===== src/rtl/mem_burst_accessor_if.sv =====
// Bundle of CPU request/response and byte-bus signals for mem_burst_accessor.
// The slave modport is the accessor's view. The master modport is the CPU and memory side.
interface mem_burst_accessor_if #(
  parameter int ADDR_WIDTH = 16,
  parameter int WORD_BYTES = 4,
  parameter int CNT_W      = $clog2(WORD_BYTES + 1)
);
  logic                    req_valid;
  logic                    req_ready;
  logic                    req_write;
  logic [ADDR_WIDTH-1:0]   req_address;
  logic [CNT_W-1:0]        req_bytes;
  logic [8*WORD_BYTES-1:0] req_wdata;
  logic                    resp_valid;
  logic [8*WORD_BYTES-1:0] resp_rdata;
  logic                    resp_error;
  logic                    ready;
  logic [ADDR_WIDTH-1:0]   address;
  logic                    read;
  logic [7:0]              read_value;
  logic                    write;
  logic [7:0]              write_value;

  modport slave (
    input  req_valid, req_write, req_address, req_bytes, req_wdata, ready, read_value,
    output req_ready, resp_valid, resp_rdata, resp_error, address, read, write, write_value
  );

  modport master (
    output req_valid, req_write, req_address, req_bytes, req_wdata, ready, read_value,
    input  req_ready, resp_valid, resp_rdata, resp_error, address, read, write, write_value
  );
endinterface


===== src/rtl/mem_burst_accessor.sv =====
// Serialises one 1..WORD_BYTES CPU access into little-endian byte transactions,
// with a per-byte ready timeout.
//
//   state     | meaning
//   ST_IDLE   | waiting for a request, req_ready=1
//   ST_ACCESS | byte idx presented on the bus, waiting for ready
//   ST_RESP   | one-cycle resp_valid pulse
module mem_burst_accessor #(
  parameter int ADDR_WIDTH     = 16,
  parameter int WORD_BYTES     = 4,
  parameter int TIMEOUT_CYCLES = 255,
  parameter int CNT_W          = $clog2(WORD_BYTES + 1)
) (
  input  logic                 clock,
  input  logic                 reset,
  mem_burst_accessor_if.slave  bus
);
  localparam int IDX_W = (WORD_BYTES > 1) ? $clog2(WORD_BYTES) : 1;
  localparam int TO_W  = (TIMEOUT_CYCLES > 0) ? $clog2(TIMEOUT_CYCLES + 1) : 1;
  localparam logic [CNT_W-1:0] MAX_CNT = CNT_W'(WORD_BYTES);
  localparam logic [TO_W-1:0]  TO_LAST = TO_W'((TIMEOUT_CYCLES > 0) ? TIMEOUT_CYCLES - 1 : 0);

  localparam logic [1:0] ST_IDLE   = 2'd0;
  localparam logic [1:0] ST_ACCESS = 2'd1;
  localparam logic [1:0] ST_RESP   = 2'd2;

  logic [1:0]              state_q;
  logic                    wflag_q;
  logic [ADDR_WIDTH-1:0]   base_q;
  logic [CNT_W-1:0]        cnt_q;
  logic [8*WORD_BYTES-1:0] wdata_q;
  logic [IDX_W-1:0]        idx_q;
  logic [TO_W-1:0]         wait_q;
  logic [8*WORD_BYTES-1:0] rdata_q;
  logic [ADDR_WIDTH-1:0]   address_q;
  logic                    read_q;
  logic                    write_q;
  logic [7:0]              wvalue_q;
  logic                    resp_valid_q;
  logic                    resp_error_q;

  logic [IDX_W-1:0] idx_nxt;
  logic             last_byte;
  logic             timed_out;
  logic             count_ok;

  always_comb begin
    idx_nxt   = idx_q + IDX_W'(1);
    last_byte = (CNT_W'(idx_q) == (cnt_q - CNT_W'(1)));
    timed_out = (TIMEOUT_CYCLES > 0) && (wait_q == TO_LAST);
    count_ok  = (bus.req_bytes != '0) && (bus.req_bytes <= MAX_CNT);
  end

  always_ff @(posedge clock) begin
    if (reset) begin
      state_q      <= ST_IDLE;
      wflag_q      <= 1'b0;
      base_q       <= '0;
      cnt_q        <= '0;
      wdata_q      <= '0;
      idx_q        <= '0;
      wait_q       <= '0;
      rdata_q      <= '0;
      address_q    <= '0;
      read_q       <= 1'b0;
      write_q      <= 1'b0;
      wvalue_q     <= '0;
      resp_valid_q <= 1'b0;
      resp_error_q <= 1'b0;
    end else begin
      case (state_q)
        ST_IDLE: begin
          if (bus.req_valid) begin
            wflag_q <= bus.req_write;
            base_q  <= bus.req_address;
            cnt_q   <= bus.req_bytes;
            wdata_q <= bus.req_wdata;
            idx_q   <= '0;
            wait_q  <= '0;
            rdata_q <= '0;
            if (count_ok) begin
              state_q   <= ST_ACCESS;
              address_q <= bus.req_address;
              read_q    <= ~bus.req_write;
              write_q   <= bus.req_write;
              wvalue_q  <= bus.req_wdata[7:0];
            end else begin
              // Illegal count: answer with an error without touching the bus.
              state_q      <= ST_RESP;
              resp_valid_q <= 1'b1;
              resp_error_q <= 1'b1;
            end
          end
        end
        ST_ACCESS: begin
          if (bus.ready) begin
            wait_q <= '0;
            if (!wflag_q)
              rdata_q[{idx_q, 3'b000} +: 8] <= bus.read_value;
            if (last_byte) begin
              state_q      <= ST_RESP;
              read_q       <= 1'b0;
              write_q      <= 1'b0;
              resp_valid_q <= 1'b1;
              resp_error_q <= 1'b0;
            end else begin
              // Strobes stay high; only address and data advance.
              idx_q     <= idx_nxt;
              address_q <= base_q + ADDR_WIDTH'(idx_nxt);
              wvalue_q  <= wdata_q[{idx_nxt, 3'b000} +: 8];
            end
          end else if (timed_out) begin
            state_q      <= ST_RESP;
            read_q       <= 1'b0;
            write_q      <= 1'b0;
            resp_valid_q <= 1'b1;
            resp_error_q <= 1'b1;
          end else begin
            wait_q <= wait_q + TO_W'(1);
          end
        end
        ST_RESP: begin
          state_q      <= ST_IDLE;
          resp_valid_q <= 1'b0;
          resp_error_q <= 1'b0;
        end
        default: state_q <= ST_IDLE;
      endcase
    end
  end

  assign bus.req_ready   = (state_q == ST_IDLE);
  assign bus.resp_valid  = resp_valid_q;
  assign bus.resp_error  = resp_error_q;
  assign bus.resp_rdata  = rdata_q;
  assign bus.address     = address_q;
  assign bus.read        = read_q;
  assign bus.write       = write_q;
  assign bus.write_value = wvalue_q;
endmodule


===== src/flat_wrapper.sv =====
// flat-port wrapper written by rule: the top's interface ports become plain ports
module mem_burst_accessor_flat 
#(
  parameter int ADDR_WIDTH     = 16,
  parameter int WORD_BYTES     = 4,
  parameter int TIMEOUT_CYCLES = 255,
  parameter int CNT_W          = $clog2(WORD_BYTES + 1)
)
  (clock, reset, bus_req_valid, bus_req_write, bus_req_address, bus_req_bytes, bus_req_wdata, bus_ready, bus_read_value, bus_req_ready, bus_resp_valid, bus_resp_rdata, bus_resp_error, bus_address, bus_read, bus_write, bus_write_value);
  mem_burst_accessor_if #(.ADDR_WIDTH(ADDR_WIDTH), .WORD_BYTES(WORD_BYTES), .CNT_W(CNT_W)) bus_i ();
  input  logic clock;
  input  logic reset;
  input wire logic [$bits(bus_i.req_valid)-1:0] bus_req_valid;
  input wire logic [$bits(bus_i.req_write)-1:0] bus_req_write;
  input wire logic [$bits(bus_i.req_address)-1:0] bus_req_address;
  input wire logic [$bits(bus_i.req_bytes)-1:0] bus_req_bytes;
  input wire logic [$bits(bus_i.req_wdata)-1:0] bus_req_wdata;
  input wire logic [$bits(bus_i.ready)-1:0] bus_ready;
  input wire logic [$bits(bus_i.read_value)-1:0] bus_read_value;
  output wire logic [$bits(bus_i.req_ready)-1:0] bus_req_ready;
  output wire logic [$bits(bus_i.resp_valid)-1:0] bus_resp_valid;
  output wire logic [$bits(bus_i.resp_rdata)-1:0] bus_resp_rdata;
  output wire logic [$bits(bus_i.resp_error)-1:0] bus_resp_error;
  output wire logic [$bits(bus_i.address)-1:0] bus_address;
  output wire logic [$bits(bus_i.read)-1:0] bus_read;
  output wire logic [$bits(bus_i.write)-1:0] bus_write;
  output wire logic [$bits(bus_i.write_value)-1:0] bus_write_value;
  assign bus_i.req_valid = bus_req_valid;
  assign bus_i.req_write = bus_req_write;
  assign bus_i.req_address = bus_req_address;
  assign bus_i.req_bytes = bus_req_bytes;
  assign bus_i.req_wdata = bus_req_wdata;
  assign bus_i.ready = bus_ready;
  assign bus_i.read_value = bus_read_value;
  assign bus_req_ready = bus_i.req_ready;
  assign bus_resp_valid = bus_i.resp_valid;
  assign bus_resp_rdata = bus_i.resp_rdata;
  assign bus_resp_error = bus_i.resp_error;
  assign bus_address = bus_i.address;
  assign bus_read = bus_i.read;
  assign bus_write = bus_i.write;
  assign bus_write_value = bus_i.write_value;
  mem_burst_accessor #(.ADDR_WIDTH(ADDR_WIDTH), .WORD_BYTES(WORD_BYTES), .TIMEOUT_CYCLES(TIMEOUT_CYCLES), .CNT_W(CNT_W)) u_core (.clock(clock), .reset(reset), .bus(bus_i));
endmodule

===== config.mk =====
export PLATFORM = ihp-sg13g2
export DESIGN_NAME = mem_burst_accessor_flat
export DESIGN_NICKNAME = d
export VERILOG_FILES = /design/src/rtl/mem_burst_accessor_if.sv /design/src/rtl/mem_burst_accessor.sv /design/src/flat_wrapper.sv
export SDC_FILE = /design/constraint.sdc
export NUM_CORES = 1
export LEC_CHECK = 0
export ABC_CLOCK_PERIOD_IN_PS = 3900
export BUFFER_PORTS_ARGS = -buffer_cell sg13g2_buf_1
export CAP_MARGIN = 10
export CORE_MARGIN = 20
export CORE_UTILIZATION = 60
export CTS_BUF_LIST = sg13g2_buf_4 sg13g2_buf_8 sg13g2_buf_16
export DETAILED_ROUTE_END_ITERATION = 7
export PLACE_DENSITY = 0.87
export SKIP_CTS_REPAIR_TIMING = 1
export SKIP_LAST_GASP = 1
export SYNTH_ARGS = -nofsm -noshare
export SYNTH_HDL_FRONTEND = slang
export SYNTH_SLANG_ARGS = --single-unit

===== constraint.sdc =====
create_clock -name clock -period 3.9 [get_ports clock]
set_input_delay 0.195 -clock clock [delete_from_list [all_inputs] [get_ports clock]]
set_output_delay 0.195 -clock clock [all_outputs]
set_load 0.01 [all_outputs]

==> impl_metrics.py, run 1 <==
metrics = {
    "run_status": {
        "status": "complete, but fails checks",
        "violations": "fanout limit",
    },
    "sta": {
        "setup_viol": 0,
        "drv_fanout": 1,
        "worstMarginPinSlew_ps": 490,
        "rsz0062_at_grt": "no",
        "period_share_pct": 48.5,
        "finalHoldViolations": 0,
        "fin_crit_ps": 1890,
        "slew_viol_final": 0,
        "final.setup_skew_ps": 10.7,
        "fin_setup_tns_ps": 0,
        "slew_headroom_pct": 80.5,
        "max_freq_mhz": 529,
    },
    "clock_tree": {
        "worstSkewPairLatency_ps": 560,
        "htree_levels": 5,
        "cts_tree": "built",
        "cts.path.max_buffers": 3,
        "clk_transition_reported_paths_ps": 40,
        "clock-root-buffer": "buf_4",
        "cts_num_sinks": 124,
        "numCtsBuffers": 49,
    },
    "grt": {
        "first_global_vias": 6020,
        "grt-ovfl-total": 0,
        "grt_max_degree": 17,
        "grt_pass1_wl_mm": 38.1,
        "track_usage_pct": 10.4,
        "antenna_found_initial": 0,
    },
    "floorplanning": {
        "num_io_pins": 125,
        "die-area_mm2": 0.0320,
        "num_rows": 36,
        "die_y_um": 179,
        "start_util_pct": 61.4,
        "coreArea_mm2": 0.0188,
        "nWellTaps": 0,
        "die_w_um": 179,
    },
    "logic_synthesis": {
        "synth_top_area_cell": "dfrbpq_1",
        "ys_ff_latch": 124,
        "synth_area_mm2": 0.0116,
        "synth_top_area_share_pct": 52.6,
        "synth_cell_type_count": 35,
        "ys_seq_area_share_pct": 52.6,
        "synth_comb_area_leader": "simple AND/OR/NAND/NOR gates",
        "syn_area_per_cell_um2": 16.1,
        "ys_warn_count": 1,
        "synthSimpleGateAreaFrac_pct": 22.7,
        "synthTopCellsByArea": "dfrbpq_1 53%, nand2_1 8.4%, a21oi_1 6.3%",
        "synth_xor_area_share_pct": 1.88,
        "synth_compound_area_share_pct": 16.3,
        "muxShareOfSynthArea_pct": 1.73,
        "netlist_instances": 720,
    },
    "worst_setup_path": {
        "cp_data_required_time_ps": 4300,
        "crit_path_end_kind": "register",
        "cpMaxStageDelayCell": "buf_1",
        "arrival_ps": 2290,
        "reg2reg_to": "u_core.bus.write_value[5]",
        "start_kind": "register",
        "worstRegToRegCells": 9,
        "path_cells": "buf_1 > nand2b_1 > buf_1 > buf_1 > buf_1 > buf_1 > buf_1 > a221oi_1 > nor3_1",
        "rrSetupSlack_ps": 2010,
        "regToRegStartpoint": "u_core.state_q[1]",
        "criticalPathCategory": "register to register",
        "crit_path_frequent_cell": "buf_1",
        "path_max_fanout": 8,
        "crit_path_max_incr_delay_ps": 210,
    },
    "layout": {
        "drive_gt1_share_pct": 5.31,
        "regArea_mm2": 0.00607,
        "multi_input_area_mm2": 0.00492,
        "stdcell_count": 1093,
        "fill_cells": 670,
        "layout_commonest_cell": "buf_1",
        "fin_area_mm2": 0.0156,
        "nets": 1155,
        "utilization_pct": 83.0,
        "n_antenna_cell": 0,
        "syn_to_final_growth_pct": 35.1,
        "layout_common_cells": "193 x buf_1, 134 x nand2_1, 124 x dfrbpq_1, 124 x tiehi, 80 x a21oi_1",
    },
    "routing": {
        "metal2Wirelength_mm": 14.7,
        "drt_iter0_drc": 457,
        "metal4RoutedLength_mm": 2.16,
        "drt-vias-per-instance": 6.09,
        "firstDrtPassIters": 5,
        "wl_mm": 28.7,
        "vias": 6653,
        "route.metal3.wl_mm": 11.8,
        "drcViolationCount": 0,
        "routedWlPerCell_um": 26.2,
        "antenna_left": 0,
    },
    "placed_design": {
        "gp_congestion": 0.549,
        "port_buffers": 124,
        "place_area_mm2": 0.0134,
        "hpwl_mm": 19.2,
        "place_inst": 977,
    },
    "pwr": {
        "p_leak_nw": 317,
        "peakVddDrop_mv": 5.80,
        "finalPower_mw": 3.54,
        "power.density_mw_per_mm2": 226,
    },
    "hold_path": {
        "hold_depth": 4,
        "worst_hold_path.endpoint": "u_core.state_q[0]",
        "hold_class": "input pin to register",
        "min_from": "bus_req_valid",
    },
    "run": {
        "drv_cap": 0,
    },
}
## per-stage QoR
stage	hold slack [ps]	worst slack, ps
after CTS	-212	2140
after global routing	23.2	1910
after floorplan	270	2660
final	21.0	2010
after detailed placement	286	2160
after global placement	282	2210
## worst max path at each step
| stage | start | to | slack (ps) | cells past startpoint |
|---|---|---|---|---|
| 3_5_place_dp | bus_req_valid | u_core.wdata_q[29] | 2160 | 10 |
| 6_report | u_core.state_q[1] | u_core.bus.write_value[5] | 2010 | 9 |
| 5_1_grt | u_core.state_q[0] | u_core.bus.write_value[5] | 1910 | 9 |
| 2_1_floorplan | u_core.idx_q[0] | u_core.bus.address[5] | 2660 | 7 |
| 4_1_cts | u_core.state_q[1] | u_core.bus.address[6] | 2140 | 8 |
| 3_3_place_gp | u_core.state_q[1] | u_core.bus.write_value[3] | 2210 | 9 |
## cells in the mapped netlist
cell,n
nand2_1,134
dfrbpq_1,124
a21oi_1,80
nor2_1,53
a22oi_1,47
o21ai_1,40
buf_1,36
nor3_1,30
nand3_1,25
buf_2,21
a221oi_1,17
nand4_1,13
nand2b_1,12
mux2_1,11
inv_1,10
and2_1,8
xnor2_1,8
xor2_1,7
nor2b_1,6
nor4_1,6
and3_1,4
nor3_2,4
or2_1,4
nand3b_1,3
or4_1,3
a21o_1,2
and4_1,2
nor2_2,2
or3_1,2
a21oi_2,1
buf_4,1
buf_8,1
inv_2,1
nand2_2,1
tiehi,1
## flip-flops by register name, summed over array words and instances, names as in the netlist, 2 cells and up
register / cells
u_core.wdata_q: 32
u_core.cnt_q: 3
u_core.bus.write_value: 8
u_core.wait_q: 8
u_core.bus.address: 16
u_core.base_q: 16
u_core.idx_q: 2
u_core.state_q: 2
u_core.bus.resp_rdata: 32
## metal layers
metal   up-vias  share of wire, %  track usage, %
Metal5        -             0.094               0
Metal4        5               7.5          0.0717
Metal3      314                41            16.4
Metal2     3090                51            26.4
Metal1     3244                 -               -
## logic make-up after synthesis
| group | after synthesis |
|---|---|
| mux | 11 |
| other cells | 1 |
| simple gates | 312 |
| flops | 124 |
| compound gates | 187 |
| buf+inv | 70 |
| xor+xnor | 15 |
## cell type report
cell class | count | share of cell area [%]
clock buffer | 49 | 7.71
timing repair buffer | 256 | 15.6
multi-input combinational | 525 | 31.5
inverter | 11 | 0.395
tie | 124 | 5.76
sequential | 124 | 38.9
clock inverter | 4 | 0.139
## critical path: cells and delay by family (launching register included)
family                 cells  cell delay, ps
buffers and inverters      6            1120
AND/OR/NAND/NOR            2             310
flip-flops                 1             200
AO/OA/AOI/OAI              1             110
## power by group
group	internal [mW]	total, mW	switching [mW]
registers	1.81	1.85	0.0320
logic	0.130	0.335	0.204
clock network	0.929	1.35	0.425
Note: power is estimated with default switching activity, not from simulation.
==> inputs of run 2 (changes only) <==
Settings changed: ABC_AREA set to 1, ABC_CLOCK_PERIOD_IN_PS 3900 to 1900, CORE_UTILIZATION 60 to 56, PLACE_DENSITY 0.87 to 0.82.
Clock period 3.9 ns to 1.9 ns, I/O delays scaled along.
==> impl_metrics.py, run 2 <==
metrics = {
    "layout": {
        "utilization_pct": 79.8,
        "drive_gt1_share_pct": 7.08,
        "layout_common_cells": "192 x buf_1, 124 x dfrbpq_1, 124 x tiehi, 103 x a21oi_1, 103 x o21ai_1",
        "fill_cells": 751,
        "syn_to_final_growth_pct": 38.7,
        "layout_commonest_cell": "buf_1",
        "nets": 1121,
        "n_antenna_cell": 0,
    },
    "grt": {
        "grt-ovfl-total": 0,
        "grt_pass1_wl_mm": 37.0,
        "track_usage_pct": 10.0,
        "grt_max_degree": 17,
        "antenna_found_initial": 0,
        "first_global_vias": 5680,
    },
    "floorplanning": {
        "coreArea_mm2": 0.0189,
        "die_w_um": 179,
        "start_util_pct": 57.5,
        "num_io_pins": 125,
        "nWellTaps": 0,
        "die_y_um": 179,
        "die-area_mm2": 0.0322,
        "num_rows": 36,
    },
    "logic_synthesis": {
        "ys_ff_latch": 124,
        "netlist_instances": 689,
        "synthTopCellsByArea": "dfrbpq_1 56%, a21oi_1 8.7%, o21ai_1 8.6%",
        "synth_cell_type_count": 31,
        "ys_seq_area_share_pct": 55.8,
        "synth_flop_cell": "dfrbpq_1",
        "syn_area_per_cell_um2": 15.8,
        "synth_top_area_share_pct": 55.8,
        "synthTopCellsByCount": "124 x dfrbpq_1, 104 x a21oi_1, 103 x o21ai_1, 74 x inv_1, 66 x nand2_1",
        "synth_most_common_cell": "dfrbpq_1",
        "ys_warn_count": 1,
        "synth_area_mm2": 0.0109,
        "synth_top_area_cell": "dfrbpq_1",
    },
    "clock_tree": {
        "clock-root-buffer": "buf_8",
        "htree_levels": 5,
        "cts.path.max_buffers": 3,
        "worstSkewPairLatency_ps": 360,
        "cts_num_sinks": 124,
        "clk_transition_reported_paths_ps": 30,
        "numCtsBuffers": 49,
        "cts_tree": "built",
    },
    "placed_design": {
        "hpwl_mm": 17.7,
        "gp_congestion": 0.566,
        "port_buffers": 124,
        "preCtsSetupSlack_ps": -18.0,
    },
    "hold_path": {
        "hold_class": "input pin to register",
    },
    "sta": {
        "drv_fanout": 1,
        "period_share_pct": 95.6,
        "hold_slack_ps": -22.5,
        "rsz0062_at_grt": "yes",
        "finalHoldViolations": 6,
        "slew_viol_final": 0,
        "fin_crit_ps": 1820,
        "final.setup_skew_ps": 11.4,
        "setup_viol": 0,
        "setup_ws_ps": 83.3,
        "max_freq_mhz": 550,
        "worstMarginPinSlew_ps": 436,
        "slew_headroom_pct": 82.6,
    },
    "pwr": {
        "p_int_mw": 6.88,
        "switching_power_mw": 1.95,
        "peakVddDrop_mv": 24.4,
        "swShare_pct": 22.1,
        "pwr-share-seq_pct": 46.2,
        "p_clk_share_pct": 39.8,
        "p_leak_nw": 353,
        "power.density_mw_per_mm2": 584,
        "comb_power_share_pct": 14.0,
    },
    "worst_setup_path": {
        "cp_data_required_time_ps": 2130,
        "rrSetupSlack_ps": 80,
        "path_max_fanout": 7,
        "criticalPathCategory": "register to register",
        "crit_path_end_kind": "register",
        "start_kind": "register",
        "arrival_ps": 2050,
    },
    "routing": {
        "vias": 5926,
        "routedWlPerCell_um": 24.1,
        "drcViolationCount": 0,
        "antenna_left": 0,
        "drt_iter0_drc": 410,
        "wl_mm": 25.5,
        "drt-vias-per-instance": 5.60,
        "firstDrtPassIters": 5,
    },
    "run_status": {
        "status": "complete, but fails checks",
        "violations": "hold timing, fanout limit",
    },
    "run": {
        "drv_cap": 0,
    },
}
-- run 2: changes by cell type in the layout (fill, tap and decap cells not counted), moves of 11 or more --
cell / previous run / this run
a21oi_1: 80 / 103
a22oi_1: 47 / 29
buf_4: 33 / 0
buf_8: 0 / 33
dlygate4sd3_1: 63 / 43
inv_1: 14 / 78
mux2_1: 11 / 0
nand2_1: 134 / 64
nand4_1: 13 / 2
nor3_1: 30 / 9
o21ai_1: 40 / 103
-- run 2: kinds of logic after synthesis --
kind of cell	synth area share, %
AO/OA/AOI/OAI	22.1
other	0.0666
XOR/XNOR	0.666
flip-flops	55.8
AND/OR/NAND/NOR	13.9
buffers and inverters	7.50
-- run 2: routing by layer --
metal / up-vias / GRT usage (%) / wire length [um]
Metal1: 3048 / - / -
Metal3: 203 / 15.7 / 10700
Metal5: - / 0 / 18
Metal4: 2 / 0 / 1120
Metal2: 2673 / 25.6 / 13600
-- run 2: cell type report --
| type | count | area [um2] | share of cell area (%) |
|---|---|---|---|
| flip-flops and latches | 124 | 6070 | 40.2 |
| clock buffers | 49 | 1500 | 9.96 |
| multi-input cells | 438 | 4010 | 26.5 |
| inverters | 78 | 439 | 2.91 |
| tie cells | 124 | 900 | 5.96 |
| repair buffers | 242 | 2160 | 14.3 |
| clock inverters | 4 | 21.8 | 0.144 |
-- run 2: path summary, 6_finish.rpt --
path	end	cells past startpoint	startpoint
setup / recovery	u_core.bus.address[15]	13	u_core.idx_q[0]
hold / removal	u_core.base_q[14]	3	bus_req_address[14]
setup reg to reg	u_core.bus.address[15]	13	u_core.idx_q[0]
hold reg to reg	u_core.wdata_q[6]	2	u_core.wdata_q[6]
-- run 2: worst max-delay path, stage by stage (launching register included) --
cell	delay, ps
dfrbpq_1	230
nor2_1	170
a21oi_2	120
nor3_2	110
nand4_1	180
nor3_2	150
nand4_1	140
buf_2	120
nor3_2	140
nand2_1	80
nand2_1	40
nand3_1	100
nand2_2	50
a21oi_2	50
-- run 2: power groups by stage --
stage	Combinational, mW	Sequential (mW)	Clock, mW
2_1_floorplan	0.729	4.10	0
3_3_place_gp	1.09	4.09	0
3_5_place_dp	1.12	4.10	0
4_1_cts	1.14	4.08	3.52
5_1_grt	1.38	4.10	3.68
6_report	1.23	4.08	3.52
-- run 2: metrics by stage --
stage          area [um2]  cells  power [mW]  TNS, ps  hold WS (ps)
2_1_floorplan       11800    812        4.83        0           213
3_3_place_gp        12800    958        5.18        0           274
3_5_place_dp        12800    959        5.22    -18.0           279
4_1_cts             14400   1012        8.73    -32.5         -89.8
5_1_grt             15100   1059        9.15     -203         -1.32
6_report            15100   1059        8.83        0         -22.5
==> inputs of run 3 (changes only) <==
Settings changed: SETUP_SLACK_MARGIN set to 0.4.
==> impl_metrics.py, run 3 (same netlist as run 2, synthesis figures left out) <==
metrics = {
    "run_status": {
        "status": "complete, but fails checks",
        "violations": "hold timing, fanout limit, setup timing",
    },
    "layout": {
        "n_antenna_cell": 0,
        "drive_gt1_share_pct": 10.9,
        "syn_to_final_growth_pct": 43.6,
        "multi_input_area_mm2": 0.00407,
        "fill_cells": 666,
        "layout_commonest_cell": "buf_1",
        "layout_common_cells": "207 x buf_1, 124 x tiehi, 120 x dfrbpq_1, 103 x o21ai_1, 101 x a21oi_1",
        "nets": 1155,
        "utilization_pct": 82.6,
        "regArea_mm2": 0.00608,
    },
    "worst_setup_path": {
        "regToRegStartpoint": "u_core.idx_q[0]",
        "crit_path_end_kind": "register",
        "cp_data_required_time_ps": 2130,
        "start_kind": "register",
        "arrival_ps": 2250,
        "crit_start": "u_core.idx_q[0]",
        "criticalPathCategory": "register to register",
        "path_max_fanout": 4,
        "reg2reg_to": "u_core.bus.address[15]",
        "worstRegToRegCells": 14,
        "rrSetupSlack_ps": -110,
    },
    "routing": {
        "antenna_left": 0,
        "drt-vias-per-instance": 5.81,
        "vias": 6347,
        "metal2Wirelength_mm": 14.1,
        "metal4RoutedLength_mm": 1.91,
        "drt_iter0_drc": 487,
        "firstDrtPassIters": 5,
        "top_layer": "Metal5",
        "route.metal3.wl_mm": 11.3,
        "wl_mm": 27.4,
        "routedWlPerCell_um": 25.0,
        "drcViolationCount": 0,
    },
    "pwr": {
        "peakVddDrop_mv": 12.5,
        "power.density_mw_per_mm2": 579,
        "p_leak_nw": 343,
    },
    "sta": {
        "fin_crit_ps": 2010,
        "finalHoldViolations": 2,
        "max_freq_mhz": 497,
        "slew_viol_final": 0,
        "drv_fanout": 1,
        "rsz0062_at_grt": "yes",
        "final.setup_skew_ps": 9.77,
        "period_share_pct": 106,
        "setup_ws_ps": -112,
        "setup_viol": 4,
        "hold_slack_ps": -27.5,
        "slew_headroom_pct": 87.5,
        "worstMarginPinSlew_ps": 314,
    },
    "clock_tree": {
        "clock-root-buffer": "buf_8",
        "numCtsBuffers": 49,
        "cts_num_sinks": 124,
        "cts_tree": "built",
        "clk_transition_reported_paths_ps": 30,
        "cts.path.max_buffers": 3,
        "htree_levels": 5,
        "worstSkewPairLatency_ps": 360,
    },
    "floorplanning": {
        "start_util_pct": 57.5,
        "coreArea_mm2": 0.0189,
        "die-area_mm2": 0.0322,
        "die_w_um": 179,
        "die_y_um": 179,
        "nWellTaps": 0,
        "num_io_pins": 125,
        "num_rows": 36,
    },
    "hold_path": {
        "min_from": "bus_req_address[6]",
        "hold_class": "input pin to register",
        "hold_depth": 3,
        "worst_hold_path.endpoint": "u_core.bus.address[6]",
    },
    "grt": {
        "grt-ovfl-total": 0,
        "first_global_vias": 5702,
        "grt_pass1_wl_mm": 36.3,
        "grt_max_degree": 17,
        "track_usage_pct": 9.91,
        "antenna_found_initial": 0,
    },
    "placed_design": {
        "port_buffers": 124,
        "gp_congestion": 0.546,
        "hpwl_mm": 17.6,
    },
    "run": {
        "drv_cap": 0,
    },
}
run 3: power by group:
group | switching, mW | internal (mW)
Clock | 1.01 | 2.50
Sequential | 0.111 | 3.97
Combinational | 0.910 | 0.561
Total | 2.03 | 7.03
run 3: stage by stage:
| step | setup TNS (ps) | area, um2 | cells | setup WS, ps | power (mW) |
|---|---|---|---|---|---|
| 2_1_floorplan | 0 | 11800 | 812 | 218 | 4.86 |
| 3_3_place_gp | 0 | 12800 | 953 | 61.7 | 5.18 |
| 3_5_place_dp | -66.3 | 12800 | 953 | -35.9 | 5.21 |
| 4_1_cts | -534 | 14300 | 1006 | -169 | 8.71 |
| 5_1_grt | -584 | 15600 | 1093 | -205 | 9.35 |
| 6_report | -275 | 15600 | 1093 | -112 | 9.06 |
run 3: worst max path at each step:
| stage | to | slack, ps | depth (start not counted) |
|---|---|---|---|
| after floorplan | u_core.bus.address[15] | 220 | 14 |
| after global placement | u_core.bus.address[15] | 60 | 13 |
| after detailed placement | u_core.bus.address[15] | -40 | 13 |
| after CTS | u_core.bus.address[15] | -170 | 13 |
| after global routing | u_core.bus.address[15] | -200 | 14 |
| final | u_core.bus.address[15] | -110 | 14 |
run 3: cell type report:
| class | instances | share of cell area (%) |
|---|---|---|
| multi-input cells | 438 | 26.0 |
| inverters | 78 | 2.88 |
| repair buffers | 276 | 16.7 |
| clock inverters | 4 | 0.139 |
| clock buffers | 49 | 9.62 |
| tie cells | 124 | 5.75 |
| flip-flops and latches | 124 | 38.9 |
run 3: metal layers:
layer   track usage, %  up-vias
Metal3            15.6      338
Metal4               0        6
Metal2            25.1     2882
Metal5               0        -
Metal1               -     3121
run 3: worst max-delay path, cell delays in order, from the launching register on:
cell	delay, ps
dfrbpq_2	190
xnor2_1	150
nor2_2	110
a21oi_2	70
nor3_2	150
nand4_1	230
nor3_2	200
nand4_1	200
buf_4	130
nor3_2	140
nand2_1	80
nand2_1	40
nand3_1	90
nand2_2	50
a21oi_2	50
